--- config.mk ---
export PLATFORM = asap7
export DESIGN_NAME = encode_sched_flat
export DESIGN_NICKNAME = d
export VERILOG_FILES = /design/src/rtl/encode_sched_pkg.sv /design/src/rtl/encode_sched_if.sv /design/src/rtl/encode_sched_fifo.sv /design/src/rtl/encode_sched.sv /design/src/flat_wrapper.sv
export SDC_FILE = /design/constraint.sdc
export NUM_CORES = 1
export LEC_CHECK = 0
export BUFFER_PORTS_ARGS = -buffer_cell BUFx2_ASAP7_75t_R
export CORE_MARGIN = 1
export CORE_UTILIZATION = 55
export CORNER = WC
export DETAILED_ROUTE_END_ITERATION = 10
export PLACE_DENSITY = 0.94
export SLEW_MARGIN = 10
export SYNTH_ARGS = -nofsm -noshare
export SYNTH_HDL_FRONTEND = slang
export SYNTH_SLANG_ARGS = --single-unit
--- constraint.sdc ---
# times in ps, capacitances in fF
create_clock -name i_clk -period 582 [get_ports i_clk]
set_clock_uncertainty 15 [all_clocks]
set_input_delay 58.2 -clock i_clk [delete_from_list [all_inputs] [get_ports i_clk]]
set_output_delay 58.2 -clock i_clk [all_outputs]
set_load 1 [all_outputs]
--- src/rtl/encode_sched_pkg.sv ---
// rtl/encode_sched_pkg.sv - shared types and constants for the ByteEncode sequencer
package encode_sched_pkg;

    localparam int COEFF_W        = 24;
    localparam int WORDS_PER_POLY = 128;

    typedef enum logic [1:0] {
        MODE_PK  = 2'd0,
        MODE_CT  = 2'd1,
        MODE_MSG = 2'd2,
        MODE_ILL = 2'd3
    } mode_e;

    typedef enum logic [2:0] {
        S_IDLE  = 3'd0,
        S_SETUP = 3'd1,
        S_FEED  = 3'd2,
        S_DRAIN = 3'd3,
        S_NEXT  = 3'd4,
        S_DONE  = 3'd5
    } state_e;

    localparam logic [3:0] L_PK   = 4'd12;
    localparam logic [3:0] L_MSG  = 4'd1;
    localparam logic [3:0] DU_LO  = 4'd10;
    localparam logic [3:0] DU_HI  = 4'd11;
    localparam logic [3:0] DV_LO  = 4'd4;
    localparam logic [3:0] DV_HI  = 4'd5;

    // 256 coefficients at l bits = 32*l bytes = 4*l 64-bit words
    function automatic logic [7:0] obytes_words(input logic [3:0] l);
        return {2'b00, l, 2'b00};
    endfunction

endpackage

--- src/rtl/encode_sched_if.sv ---
// rtl/encode_sched_if.sv - handshake bundle between sequencer and ByteEncode core
interface encode_sched_if;
    logic [3:0]  l;
    logic [23:0] coeffs;
    logic        coeffs_valid;
    logic        coeffs_ready;
    logic [63:0] obytes;
    logic        obytes_valid;
    logic        done;

    modport master (
        output l, coeffs, coeffs_valid,
        input  coeffs_ready, obytes, obytes_valid, done
    );

    modport slave (
        input  l, coeffs, coeffs_valid,
        output coeffs_ready, obytes, obytes_valid, done
    );
endinterface

--- src/rtl/encode_sched_fifo.sv ---
// rtl/encode_sched_fifo.sv - 2-deep coefficient FIFO that also accounts for the RAM read in flight
module encode_sched_fifo
    import encode_sched_pkg::*;
(
    input  logic               i_clk,
    input  logic               i_rstn,
    input  logic               i_rd,
    input  logic [COEFF_W-1:0] i_rdata,
    input  logic               i_pop,
    output logic [COEFF_W-1:0] o_head,
    output logic               o_valid,
    output logic               o_credit,
    output logic               o_idle
);

    logic [COEFF_W-1:0] mem [2];
    logic               wr_ptr;
    logic               rd_ptr;
    logic [1:0]         count;
    logic               inflight;
    logic               push;
    logic               pop;
    logic [2:0]         occ_after;

    assign push = inflight;
    assign pop  = i_pop && (count != 2'd0);

    // Credit counts the slot freed by a same-cycle pop so a held-high ready sustains one read per cycle
    assign occ_after = {1'b0, count} + {2'b00, inflight} - {2'b00, pop};
    assign o_credit  = (occ_after < 3'd2);
    assign o_idle    = (count == 2'd0) && !inflight;
    assign o_valid   = (count != 2'd0);
    assign o_head    = mem[rd_ptr];

    always_ff @(posedge i_clk or negedge i_rstn) begin
        if (!i_rstn) begin
            mem[0]   <= '0;
            mem[1]   <= '0;
            wr_ptr   <= 1'b0;
            rd_ptr   <= 1'b0;
            count    <= 2'd0;
            inflight <= 1'b0;
        end else begin
            inflight <= i_rd;
            if (push) begin
                mem[wr_ptr] <= i_rdata;
                wr_ptr      <= ~wr_ptr;
            end
            if (pop) begin
                rd_ptr <= ~rd_ptr;
            end
            count <= count + {1'b0, push} - {1'b0, pop};
        end
    end

endmodule

--- src/rtl/encode_sched.sv ---
// rtl/encode_sched.sv - sequences ByteEncode over every polynomial of a PK, CT or message object
module encode_sched
    import encode_sched_pkg::*;
#(
    parameter int CMEM_AW = 9,
    parameter int OBUF_AW = 8
) (
    input  logic               i_clk,
    input  logic               i_rstn,
    input  logic               i_start,
    input  logic [1:0]         i_mode,
    input  logic [2:0]         i_k,
    input  logic [3:0]         i_du,
    input  logic [3:0]         i_dv,
    output logic               o_cmem_rd,
    output logic [CMEM_AW-1:0] o_cmem_addr,
    input  logic [23:0]        i_cmem_rdata,
    encode_sched_if.master     enc,
    output logic               o_obuf_we,
    output logic [OBUF_AW-1:0] o_obuf_addr,
    output logic [63:0]        o_obuf_wdata,
    output logic               o_busy,
    output logic               o_done,
    output logic               o_err
);

    state_e             state, nstate;
    mode_e              mode_q;
    logic [2:0]         k_q;
    logic [3:0]         du_q, dv_q;
    logic [2:0]         poly_idx;
    logic [7:0]         word_idx;
    logic [7:0]         poly_words;
    logic [OBUF_AW-1:0] out_addr;
    logic [3:0]         l_q;
    logic               err_q;

    logic               legal, k_ok, du_ok, dv_ok;
    logic [2:0]         npolys;
    logic [3:0]         first_l;
    logic               last_poly, in_core, rd_en, pop, credit, fifo_idle;
    logic               feed_complete, obv_ok, count_bad;
    logic [7:0]         words_at_done;

    assign k_ok  = (k_q >= 3'd2) && (k_q <= 3'd4);
    assign du_ok = (du_q == DU_LO) || (du_q == DU_HI);
    assign dv_ok = (dv_q == DV_LO) || (dv_q == DV_HI);

    always_comb begin
        legal   = 1'b0;
        npolys  = 3'd0;
        first_l = 4'd0;
        case (mode_q)
            MODE_PK: begin
                legal   = k_ok;
                npolys  = k_q;
                first_l = L_PK;
            end
            MODE_CT: begin
                legal   = k_ok && du_ok && dv_ok;
                npolys  = k_q + 3'd1;
                first_l = du_q;
            end
            MODE_MSG: begin
                legal   = 1'b1;
                npolys  = 3'd1;
                first_l = L_MSG;
            end
            default: ;
        endcase
    end

    assign last_poly     = ((poly_idx + 3'd1) == npolys);
    assign in_core       = (state == S_FEED) || (state == S_DRAIN);
    assign pop           = enc.coeffs_valid && enc.coeffs_ready;
    assign rd_en         = (state == S_FEED) && (word_idx < 8'(WORDS_PER_POLY)) && credit;
    assign feed_complete = (word_idx == 8'(WORDS_PER_POLY)) && fifo_idle;
    assign obv_ok        = enc.obytes_valid && in_core;
    assign words_at_done = poly_words + {7'd0, obv_ok};
    assign count_bad     = in_core && enc.done && (words_at_done != obytes_words(l_q));

    encode_sched_fifo u_fifo (
        .i_clk    (i_clk),
        .i_rstn   (i_rstn),
        .i_rd     (rd_en),
        .i_rdata  (i_cmem_rdata),
        .i_pop    (pop),
        .o_head   (enc.coeffs),
        .o_valid  (enc.coeffs_valid),
        .o_credit (credit),
        .o_idle   (fifo_idle)
    );

    always_ff @(posedge i_clk or negedge i_rstn) begin
        if (!i_rstn) begin
            state <= S_IDLE;
        end else begin
            state <= nstate;
        end
    end

    always_comb begin
        nstate = state;
        case (state)
            S_IDLE:  if (i_start) nstate = S_SETUP;
            S_SETUP: nstate = legal ? S_FEED : S_DONE;
            S_FEED: begin
                if (feed_complete) begin
                    if (enc.done) nstate = last_poly ? S_DONE : S_NEXT;
                    else          nstate = S_DRAIN;
                end
            end
            S_DRAIN: if (enc.done) nstate = last_poly ? S_DONE : S_NEXT;
            S_NEXT:  nstate = S_FEED;
            S_DONE:  nstate = S_IDLE;
            default: nstate = S_IDLE;
        endcase
    end

    always_ff @(posedge i_clk or negedge i_rstn) begin
        if (!i_rstn) begin
            mode_q       <= MODE_PK;
            k_q          <= 3'd0;
            du_q         <= 4'd0;
            dv_q         <= 4'd0;
            poly_idx     <= 3'd0;
            word_idx     <= 8'd0;
            poly_words   <= 8'd0;
            out_addr     <= '0;
            l_q          <= 4'd0;
            err_q        <= 1'b0;
            o_obuf_we    <= 1'b0;
            o_obuf_addr  <= '0;
            o_obuf_wdata <= 64'd0;
        end else begin
            if ((state == S_IDLE) && i_start) begin
                mode_q <= mode_e'(i_mode);
                k_q    <= i_k;
                du_q   <= i_du;
                dv_q   <= i_dv;
                err_q  <= 1'b0;
            end
            if (state == S_SETUP) begin
                poly_idx   <= 3'd0;
                word_idx   <= 8'd0;
                poly_words <= 8'd0;
                out_addr   <= '0;
                if (legal) l_q <= first_l;
                else       err_q <= 1'b1;
            end
            if (state == S_NEXT) begin
                poly_idx   <= poly_idx + 3'd1;
                word_idx   <= 8'd0;
                poly_words <= 8'd0;
                // The final CT polynomial switches from du to dv
                if ((mode_q == MODE_CT) && ((poly_idx + 3'd1) == k_q)) l_q <= dv_q;
            end
            if (rd_en) word_idx <= word_idx + 8'd1;
            if (obv_ok) begin
                poly_words   <= poly_words + 8'd1;
                o_obuf_wdata <= enc.obytes;
                o_obuf_addr  <= out_addr;
                out_addr     <= out_addr + 1'b1;
            end
            o_obuf_we <= obv_ok;
            if ((enc.obytes_valid && !in_core) || count_bad) err_q <= 1'b1;
        end
    end

    assign o_cmem_rd   = rd_en;
    assign o_cmem_addr = CMEM_AW'({poly_idx[1:0], word_idx[6:0]});
    assign enc.l       = l_q;
    assign o_busy      = (state != S_IDLE);
    assign o_done      = (state == S_DONE);
    assign o_err       = err_q;

endmodule

--- src/flat_wrapper.sv ---
// flat-port wrapper written by rule: the top's interface ports become plain ports
module encode_sched_flat import encode_sched_pkg::*;
#(
    parameter int CMEM_AW = 9,
    parameter int OBUF_AW = 8
)
  (i_clk, i_rstn, i_start, i_mode, i_k, i_du, i_dv, o_cmem_rd, o_cmem_addr, i_cmem_rdata, o_obuf_we, o_obuf_addr, o_obuf_wdata, o_busy, o_done, o_err, enc_l, enc_coeffs, enc_coeffs_valid, enc_coeffs_ready, enc_obytes, enc_obytes_valid, enc_done);
  encode_sched_if enc_i ();
  input  logic i_clk;
  input  logic i_rstn;
  input  logic i_start;
  input  logic [1:0] i_mode;
  input  logic [2:0] i_k;
  input  logic [3:0] i_du;
  input  logic [3:0] i_dv;
  output logic o_cmem_rd;
  output logic [CMEM_AW-1:0] o_cmem_addr;
  input  logic [23:0] i_cmem_rdata;
  output logic o_obuf_we;
  output logic [OBUF_AW-1:0] o_obuf_addr;
  output logic [63:0] o_obuf_wdata;
  output logic o_busy;
  output logic o_done;
  output logic o_err;
  output wire logic [$bits(enc_i.l)-1:0] enc_l;
  output wire logic [$bits(enc_i.coeffs)-1:0] enc_coeffs;
  output wire logic [$bits(enc_i.coeffs_valid)-1:0] enc_coeffs_valid;
  input wire logic [$bits(enc_i.coeffs_ready)-1:0] enc_coeffs_ready;
  input wire logic [$bits(enc_i.obytes)-1:0] enc_obytes;
  input wire logic [$bits(enc_i.obytes_valid)-1:0] enc_obytes_valid;
  input wire logic [$bits(enc_i.done)-1:0] enc_done;
  assign enc_l = enc_i.l;
  assign enc_coeffs = enc_i.coeffs;
  assign enc_coeffs_valid = enc_i.coeffs_valid;
  assign enc_i.coeffs_ready = enc_coeffs_ready;
  assign enc_i.obytes = enc_obytes;
  assign enc_i.obytes_valid = enc_obytes_valid;
  assign enc_i.done = enc_done;
  encode_sched #(.CMEM_AW(CMEM_AW), .OBUF_AW(OBUF_AW)) u_core (.i_clk(i_clk), .i_rstn(i_rstn), .i_start(i_start), .i_mode(i_mode), .i_k(i_k), .i_du(i_du), .i_dv(i_dv), .o_cmem_rd(o_cmem_rd), .o_cmem_addr(o_cmem_addr), .i_cmem_rdata(i_cmem_rdata), .enc(enc_i), .o_obuf_we(o_obuf_we), .o_obuf_addr(o_obuf_addr), .o_obuf_wdata(o_obuf_wdata), .o_busy(o_busy), .o_done(o_done), .o_err(o_err));
endmodule
==> impl_metrics.csv, run 1 <==
group,metric,value,unit
pwr,p_leak,1700,nW
sta,rsz0062_at_grt,"false",
clock_tree,path_clk_slew,25,ps
critical_path,path_class,"reg2out",
finish,layout-drive-gt1-share,0.4443,
clock_tree,cts_buffer_depth,2,
clock_tree,ctsHtreeMaxLevel,4,
global_route,grt_pass1_wl,4868,um
sta,setup_viol_count_final,0,
critical_path,startpoint_type,"flop",
sta,slew_violations,0,
route,dr_total_vias,10326,
sta,min_period,556.4,ps
place,place.gp.congestion,0.5727,
floorplanning,die_area,289.1,um^2
floorplanning,pin_count,222,
sta,final-hold-violation-count,0,
sta,fin_hold_ws,4.206,ps
job,drv_cap,0,
clock_tree,cts_made_buffers,17,
route,wirelength,3095,um
route,ant_nets,0,
floorplanning,fp.coreArea,222.1,um^2
route,drcViolationCount,0,
critical_path,arrival,483,ps
synthesis,syn_area,123.8,um^2
sta,finalCritPeriodShare,0.9561,
global_route,grt_max_degree,88,
global_route,track_usage,0.1314,
place,hpwl,1822,um
synthesis,seq_area_frac_synth,0.5329,
sta,worst_pin_slew,255.9,ps
synthesis,avgSynthCellArea,0.1408,um^2
synthesis,synth_cell_types,29,
place,post-place-ws,95.24,ps
synthesis,syn_inst,879,
floorplanning,row_count,55,
route,wl_per_cell,1.913,um
clock_tree,clock_latency,127,ps
finish,num_antenna_cells,0,
critical_path,crit_path_max_fanout,10,
sta,max_freq,1797,MHz
synthesis,synthFlopType,"DFFASRHQNx1",
hold_path,holdPathStages,4,
synthesis,ys_warn_count,1,
clock_tree,root_buffer,"BUFx4",
critical_path,end_kind,"output port",
clock_tree,cts_tree,"done",
finish,fin_nets,1602,
sta,final.setup.tns,0,ps
critical_path,r2r_slack,71,ps
synthesis,synth-seq-cells,174,
route,dr.pass1.iters,4,
pwr,ir_drop,3340,uV
outcome,status,"finished clean",
sta,fin_ws,25.57,ps
floorplanning,chipWidth,17.00,um
clock_tree,cts_num_sinks,174,
floorplanning,start_util,0.5573,
sta,slew-limit-headroom,0.2004,
global_route,grt_overflow_total,0,
critical_path,cp_data_required_time,509,ps
route,drtIter0Drc,285,
floorplanning,chipHeight,17.00,um
hold_path,min-delay-path-class,"in2reg",
route,vias_per_cell,6.382,
pwr,pwr_density_cell,5959,mW/mm^2
synthesis,async_flop_share,1.000,
finish,area_growth,38.72,%
global_route,first_global_vias,9974,
critical_path,reg2reg_depth,7,
place,io_buffer_count,221,
worst paths after layout:
path / start / to
max in group asynchronous: i_rstn / u_core.u_fifo.mem[28]
hold / removal: i_cmem_rdata[15] / u_core.u_fifo.mem[39]
min in group asynchronous: i_rstn / u_core.enc.l[0]
hold reg to reg: u_core.o_obuf_addr[5] / u_core.o_obuf_addr[5]
setup reg to reg: u_core.state[1] / u_core.o_err
setup / recovery: u_core.u_fifo.count[0] / o_cmem_rd
critical path: stages (launching register included):
cell and delay [ps]:
DFFASRHQNx1 126, OA21x2 50, AO21x1 56, NAND2x1 44, INVx2 37, BUFx2 43
cell families after synthesis:
family | after synthesis | share of synthesized area
other cells | 1 | 0.0003534
buf+inv | 201 | 0.08386
simple gates | 257 | 0.1846
flops | 174 | 0.5329
compound gates | 223 | 0.1686
xor+xnor | 23 | 0.02980
through the flow:
stage          total power [mW]  std cells  instance area [um^2]    util
2_1_floorplan            0.6700       1052                 131.4       -
3_3_place_gp             0.7515       1339                 147.9  0.6659
3_5_place_dp             0.7603       1339                 147.9  0.6659
4_1_cts                   1.016       1609                 171.1  0.7701
5_1_grt                   1.056       1618                 171.7  0.7730
6_report                  1.023       1618                 171.7  0.7730
synthesized netlist by cell type (2+ instances only):
cell	n	area [um^2]
XNOR2x2	14	2.245
INVx1	147	6.430
OR3x1	16	1.400
OAI21x1	6	0.6998
BUFx3	2	0.1750
DFFASRHQNx1	174	65.96
OR2x2	7	0.6124
XOR2x2	9	1.443
OA211x2	2	0.2333
NAND2x1	40	3.499
NOR2x1	78	6.823
OR5x1	3	0.3499
AO32x1	5	0.5832
AOI21x1	5	0.5832
AND3x1	19	1.662
BUFx2	51	3.718
AND4x1	8	0.8165
OA21x2	45	4.593
OR4x1	4	0.4082
AND2x2	80	6.998
AO21x1	156	13.65
what timing repair did:
item | in CTS | in global routing
endpoints found under the setup margin | 0 | 1
setup buffers | 0 | 2
hold buffers | 238 | 7
hold endpoints to repair | 218 | 11
area by class of cell:
cell class              instances  area [um^2]
clock buffers                  20        3.820
clock inverters                12        1.866
fillers                       854        50.42
inverters                     148        6.517
multi-input cells             503        47.40
flip-flops and latches        174        65.96
well taps                     110        3.208
tie cells                     174        7.611
repair buffers                477        35.33
routing by layer:
layer | wire [um] | part of all wire | GRT usage
M2 | 868 | 0.28 | 0.2636
M3 | 1642 | 0.53 | 0.2891
M4 | 390 | 0.13 | 0.04111
M5 | 194 | 0.063 | 0.04915
M6 | 0 | 0 | 0
M7 | 0 | 0 | 0
cells in the final DEF (no fill, tap or decap), types with 8 or more instances in the layout:
| cell | Yosys | routed |
|---|---|---|
| BUFx2 | 51 | 468 |
| DFFASRHQNx1 | 174 | 174 |
| TIEHIx1 | 1 | 174 |
| AO21x1 | 156 | 156 |
| INVx1 | 147 | 146 |
| AND2x2 | 80 | 80 |
| NOR2x1 | 78 | 78 |
| OA21x2 | 45 | 45 |
| NAND2x1 | 40 | 40 |
| AND3x1 | 19 | 19 |
| BUFx10 | 0 | 17 |
| OR3x1 | 16 | 16 |
| XNOR2x2 | 14 | 14 |
| XOR2x2 | 9 | 9 |
| AND4x1 | 8 | 8 |
report_power, final:
group / switching [mW] / internal (mW)
sequential: 0.0552 / 0.326
clock: 0.112 / 0.117
combinational: 0.190 / 0.222
total: 0.357 / 0.664
sequential cells by signal, indices dropped and copies added (netlist names), 2 cells and up:
| name | count |
|---|---|
| u_core.o_obuf_wdata | 64 |
| u_core.enc.l | 4 |
| u_core.poly_words | 8 |
| u_core.k_q | 3 |
| u_core.poly_idx | 3 |
| u_core.mode_q | 2 |
| u_core.u_fifo.mem | 48 |
| u_core.o_obuf_addr | 8 |
| u_core.dv_q | 4 |
| u_core.du_q | 4 |
| u_core.u_fifo.count | 2 |
| u_core.state | 3 |
| u_core.word_idx | 8 |
| u_core.out_addr | 8 |
Power figures use the tool's default switching activity.
==> inputs of run 2 (changes only) <==
--- a/config.mk
+++ b/config.mk
@@ -7,10 +7,11 @@
 export LEC_CHECK = 0
 export BUFFER_PORTS_ARGS = -buffer_cell BUFx2_ASAP7_75t_R
 export CORE_MARGIN = 1
-export CORE_UTILIZATION = 55
+export CORE_UTILIZATION = 57
 export CORNER = WC
+export CTS_BUF_LIST = BUFx8_ASAP7_75t_R
 export DETAILED_ROUTE_END_ITERATION = 10
-export PLACE_DENSITY = 0.94
+export PLACE_DENSITY = 0.95
 export SLEW_MARGIN = 10
 export SYNTH_ARGS = -nofsm -noshare
 export SYNTH_HDL_FRONTEND = slang
==> run 2 against run 1 <==
Net effect: first-iteration DRC count up 3.2%; maximum frequency up 2.6%; global-route usage down 1.9 points; routed wire length down 15%; die area down 3.1%; critical path type unchanged.
==> impl_metrics.csv, run 2 (same netlist as run 1, synthesis figures left out) <==
group,metric,value,unit
sta,slew_violations,0,
finish,fill_cells,933,
global_route,grt_overflow_total,0,
sta,setup_viol_count_final,0,
place,io_buffer_count,221,
global_route,grt_max_degree,72,
clock_tree,cts_made_buffers,17,
route,wl_m2,839,um
sta,rsz0062_at_grt,"false",
finish,fin_nets,1435,
clock_tree,path_clk_slew,29,ps
clock_tree,root_buffer,"BUFx8",
job,drv_cap,0,
critical_path,path_class,"reg2out",
route,wirelength,2637,um
sta,final.setup.tns,0,ps
sta,min_period,542.4,ps
finish,seq_area,65.96,um^2
place,placed_area,148.0,um^2
global_route,grt_pass1_wl,4172,um
pwr,p_total,0.9732,mW
clock_tree,cts_tree,"done",
pwr,ir_drop,3620,uV
clock_tree,cts_buffer_depth,2,
critical_path,end_kind,"output port",
finish,final_common_cell,"BUFx2",
floorplanning,start_util,0.5780,
critical_path,crit_path_max_fanout,10,
floorplanning,pin_count,222,
hold_path,min-delay-path-class,"in2async",
place,place.gp.congestion,0.5650,
finish,postLayoutCoreUtil,0.7451,
clock_tree,ctsHtreeMaxLevel,4,
place,hpwl,1827,um
finish,layout-drive-gt1-share,0.3751,
pwr,p_leak,1513,nW
route,m3_length,1325,um
route,ant_nets,0,
floorplanning,die_area,280.1,um^2
route,dr_total_vias,9271,
finish,top_register,"u_core.o_obuf_wdata",
place,post-place-ws,92.75,ps
floorplanning,chipHeight,16.74,um
critical_path,startpoint_type,"flop",
sta,max_freq,1844,MHz
sta,fin_ws,39.61,ps
route,m4_length,324,um
floorplanning,chipWidth,16.74,um
floorplanning,fp.coreArea,214.2,um^2
global_route,first_global_vias,8742,
route,drcViolationCount,0,
route,wl_per_cell,1.820,um
route,vias_per_cell,6.398,
finish,stdcell_area,159.6,um^2
clock_tree,clock_latency,95,ps
finish,largest_register_ffs,64,
sta,slew-limit-headroom,0.2868,
finish,multi_input_area,47.40,um^2
critical_path,arrival,469,ps
sta,worst_pin_slew,228.2,ps
finish,num_antenna_cells,0,
finish,area_growth,28.91,%
sta,finalCritPeriodShare,0.9319,
global_route,track_usage,0.1127,
route,drtIter0Drc,294,
pwr,pwr_density_cell,6099,mW/mm^2
finish,final_cell_mix,"BUFx2 (302), DFFASRHQNx1 (174), TIEHIx1 (174)",
finish,largest_registers,"u_core.o_obuf_wdata: 64 flops, u_core.u_fifo.mem: 48 flops",
critical_path,cp_data_required_time,509,ps
route,dr.pass1.iters,4,
floorplanning,row_count,54,
clock_tree,cts_num_sinks,174,
outcome,status,"finished clean",
sta,final-hold-violation-count,0,
## run 2: path summary, 6_finish.rpt
path | from | endpoint | slack (ps) | depth (start not counted)
worst max-delay path | u_core.state[1] | o_cmem_rd | 40 | 5
worst min-delay path | i_rstn | u_core.o_obuf_wdata[40] | 2 | 3
worst max register to register | u_core.state[2] | u_core.out_addr[5] | 80 | 6
worst min register to register | u_core.o_obuf_addr[5] | u_core.o_obuf_addr[5] | 70 | 1
max in group asynchronous | i_rstn | u_core.u_fifo.mem[5] | 384 | 4
min in group i_clk | i_dv[0] | u_core.dv_q[0] | 4 | 3
## run 2: routing by layer
metal	vias up	global-route usage	part of all wire
M7	-	0	0
M6	0	0	0
M5	0	0.04005	0.056
M4	159	0.03115	0.12
M3	727	0.2327	0.50
M2	4905	0.2513	0.32
M1	3480	-	-
## run 2: final cells by class
type                       count  area share
tap                          108     0.01974
inverter                     148     0.04084
sequential                   174      0.4134
tie                          174     0.04770
timing repair buffer         310      0.1442
clock buffer                  17     0.01864
multi-input combinational    503      0.2971
clock inverter                15     0.01846
## run 2: timing repair
item / CTS / global route
setup endpoints to repair: 0 / 0
setup buffers: 0 / 0
endpoints found under the hold margin: 138 / 32
hold buffers: 47 / 31
resized for setup: 0 / 0
## run 2: per-stage QoR
step,hold WS [ps],cells
global placement,69.45,1339
detailed placement,71.08,1339
global route,0.05855,1449
floorplan,14.95,1052
finish,1.987,1449
CTS,0.01343,1418
## run 2: worst max-delay path: stages (launching register included)
cell and delay, ps:
DFFASRHQNx1 134, INVx1 52, AND4x1 77, NAND2x1 33, INVx2 39, BUFx2 40
## run 2: report_power, final
| group | internal (mW) | total (mW) | switching, mW |
|---|---|---|---|
| combinational | 0.204 | 0.388 | 0.183 |
| sequential | 0.325 | 0.377 | 0.0516 |
| clock | 0.0925 | 0.208 | 0.115 |
| total | 0.622 | 0.973 | 0.349 |
==> inputs of run 3 (changes only) <==
--- a/config.mk
+++ b/config.mk
@@ -6,8 +6,11 @@
 export NUM_CORES = 1
 export LEC_CHECK = 0
 export BUFFER_PORTS_ARGS = -buffer_cell BUFx2_ASAP7_75t_R
+export CAP_MARGIN = 20
+export CELL_PAD_IN_SITES_DETAIL_PLACEMENT = 0
+export CELL_PAD_IN_SITES_GLOBAL_PLACEMENT = 1
 export CORE_MARGIN = 1
-export CORE_UTILIZATION = 57
+export CORE_UTILIZATION = 45
 export CORNER = WC
 export CTS_BUF_LIST = BUFx8_ASAP7_75t_R
 export DETAILED_ROUTE_END_ITERATION = 10
==> run 3 against run 2 <==
Net effect: die area grew 23%; maximum frequency shrank 0.29%; clock power shrank 7%; sequential power about the same; total power shrank 1.9%; cell area decreased by 0.86%; routed wire length fell by 2.9%; utilization decreased by 16 points; clock-buffer cell count grew 1; worst hold slack better by 2.9 ps; non-clock buffer count is 2 lower; critical path type unchanged; critical endpoint unchanged; highest routed layer unchanged.
==> impl_metrics.csv, run 3 (same netlist as run 1, synthesis figures left out) <==
group,metric,value,unit
route,vias_per_cell,6.147,
sta,finalCritPeriodShare,0.9347,
floorplanning,fp.coreArea,272.2,um^2
place,io_buffer_count,221,
finish,final_common_cell,"BUFx2",
place,place.gp.congestion,0.5313,
clock_tree,postCtsResizedCells,0,
finish,fin_nets,1433,
clock_tree,path_clk_slew,28,ps
floorplanning,chipHeight,18.59,um
global_route,grt_overflow_total,0,
hold_path,min-delay-path-class,"in2reg",
finish,area_growth,27.80,%
sta,max_freq,1838,MHz
global_route,grt_max_degree,85,
global_route,first_global_vias,8353,
critical_path,end_kind,"output port",
clock_tree,ctsHtreeMaxLevel,4,
critical_path,path_class,"reg2out",
critical_path,crit_path_max_fanout,10,
hold_path,hp-start,"enc_obytes[55]",
floorplanning,die_area,345.4,um^2
clock_tree,clock_latency,92,ps
place,hpwl,1863,um
outcome,status,"finished clean",
sta,min_period,544.0,ps
critical_path,arrival,471,ps
critical_path,critPathLaunch,"u_core.state[1]",
clock_tree,cts_buffer_depth,2,
route,wl_per_cell,1.753,um
finish,num_antenna_cells,0,
sta,slew-limit-headroom,0.3544,
route,ant_nets,0,
sta,setup_viol_count_final,0,
floorplanning,pin_count,222,
critical_path,cp_data_required_time,509,ps
clock_tree,root_buffer,"BUFx8",
clock_tree,cts_tree,"done",
route,drtIter0Drc,210,
route,dr_total_vias,8975,
clock_tree,cts_made_buffers,17,
critical_path,startpoint_type,"flop",
route,drcViolationCount,0,
sta,rsz0062_at_grt,"false",
floorplanning,start_util,0.4548,
pwr,p_total,0.9545,mW
sta,fin_hold_ws,4.911,ps
sta,slew_violations,0,
finish,largest_registers,"u_core.o_obuf_wdata: 64 flops, u_core.u_fifo.mem: 48 flops",
finish,final_cell_mix,"BUFx2 (302), DFFASRHQNx1 (174), TIEHIx1 (174)",
route,wirelength,2560,um
finish,largest_register_ffs,64,
critical_path,rr_startpoint,"u_core.state[2]",
floorplanning,row_count,61,
finish,top_register,"u_core.o_obuf_wdata",
floorplanning,chipWidth,18.59,um
route,dr.pass1.iters,4,
global_route,grt_pass1_wl,4027,um
pwr,ir_drop,4770,uV
sta,worst_pin_slew,206.6,ps
global_route,track_usage,0.08914,
job,drv_cap,0,
finish,layout-drive-gt1-share,0.3729,
clock_tree,cts_num_sinks,174,
sta,final.setup.tns,0,ps
finish,postLayoutCoreUtil,0.5813,
pwr,p_leak,1504,nW
pwr,pwr_density_cell,6034,mW/mm^2
sta,final-hold-violation-count,0,
-- run 3: cell count changes in the layout (fill, tap and decap cells not counted) --
| cell | change |
|---|---|
| CKINVDCx5p33 | -4 |
| INVx5 | +4 |
| BUFx3 | -3 |
| INVx3 | +3 |
| INVx8 | -3 |
| BUFx5 | +1 |
| BUFx8 | +1 |
| CKINVDCx6p67 | -1 |
| CKINVDCx8 | -1 |
| INVx1 | +1 |
| INVx4 | -1 |
-- run 3: path summary, 6_finish.rpt --
| check | to | slack (ps) | depth (start not counted) |
|---|---|---|---|
| worst max-delay path | o_cmem_rd | 38 | 5 |
| worst min-delay path | u_core.o_obuf_wdata[55] | 5 | 3 |
| worst max register to register | u_core.o_obuf_wdata[62] | 71 | 6 |
| worst min register to register | u_core.o_obuf_addr[5] | 71 | 1 |
| max in group asynchronous | u_core.enc.l[2] | 338 | 4 |
| min in group asynchronous | u_core.u_fifo.mem[20] | 14 | 3 |
-- run 3: power breakdown --
part	leakage [nW]	switching, mW	internal, mW
sequential	410	0.0541	0.326
combinational	1020	0.176	0.204
clock	77.8	0.102	0.0908
total	1500	0.332	0.621
-- run 3: metrics by stage --
stage	cells	setup slack, ps	area [um^2]
2_1_floorplan	1052	92.45	131.4
3_3_place_gp	1356	91.51	148.6
3_5_place_dp	1356	80.04	148.6
4_1_cts	1425	35.57	155.6
5_1_grt	1460	14.36	158.2
6_report	1460	38.02	158.2
-- run 3: what timing repair did --
action	4_1_cts	5_1_grt
endpoints found under the hold margin	142	40
setup buffers	0	0
hold buffers	38	35
-- run 3: cell type report --
cell class | count | area (um^2)
clock buffers | 18 | 3.149
clock inverters | 13 | 1.137
fillers | 1436 | 114.0
inverters | 148 | 6.517
multi-input cells | 503 | 47.40
flip-flops and latches | 174 | 65.96
well taps | 122 | 3.558
tie cells | 174 | 7.611
repair buffers | 308 | 22.86
-- run 3: layer usage --
metal	up-vias	routed length [um]	track usage
M5	0	127	0.02862
M4	145	302	0.03148
M7	-	0	0
M2	4785	890	0.1982
M1	3475	-	-
M6	0	0	0
M3	570	1240	0.1808
-- run 3: worst max-delay path, stage by stage, from the launching register on --
cell and delay, ps:
DFFASRHQNx1 137, INVx1 51, AND4x1 75, NAND2x1 33, INVx2 40, BUFx2 42
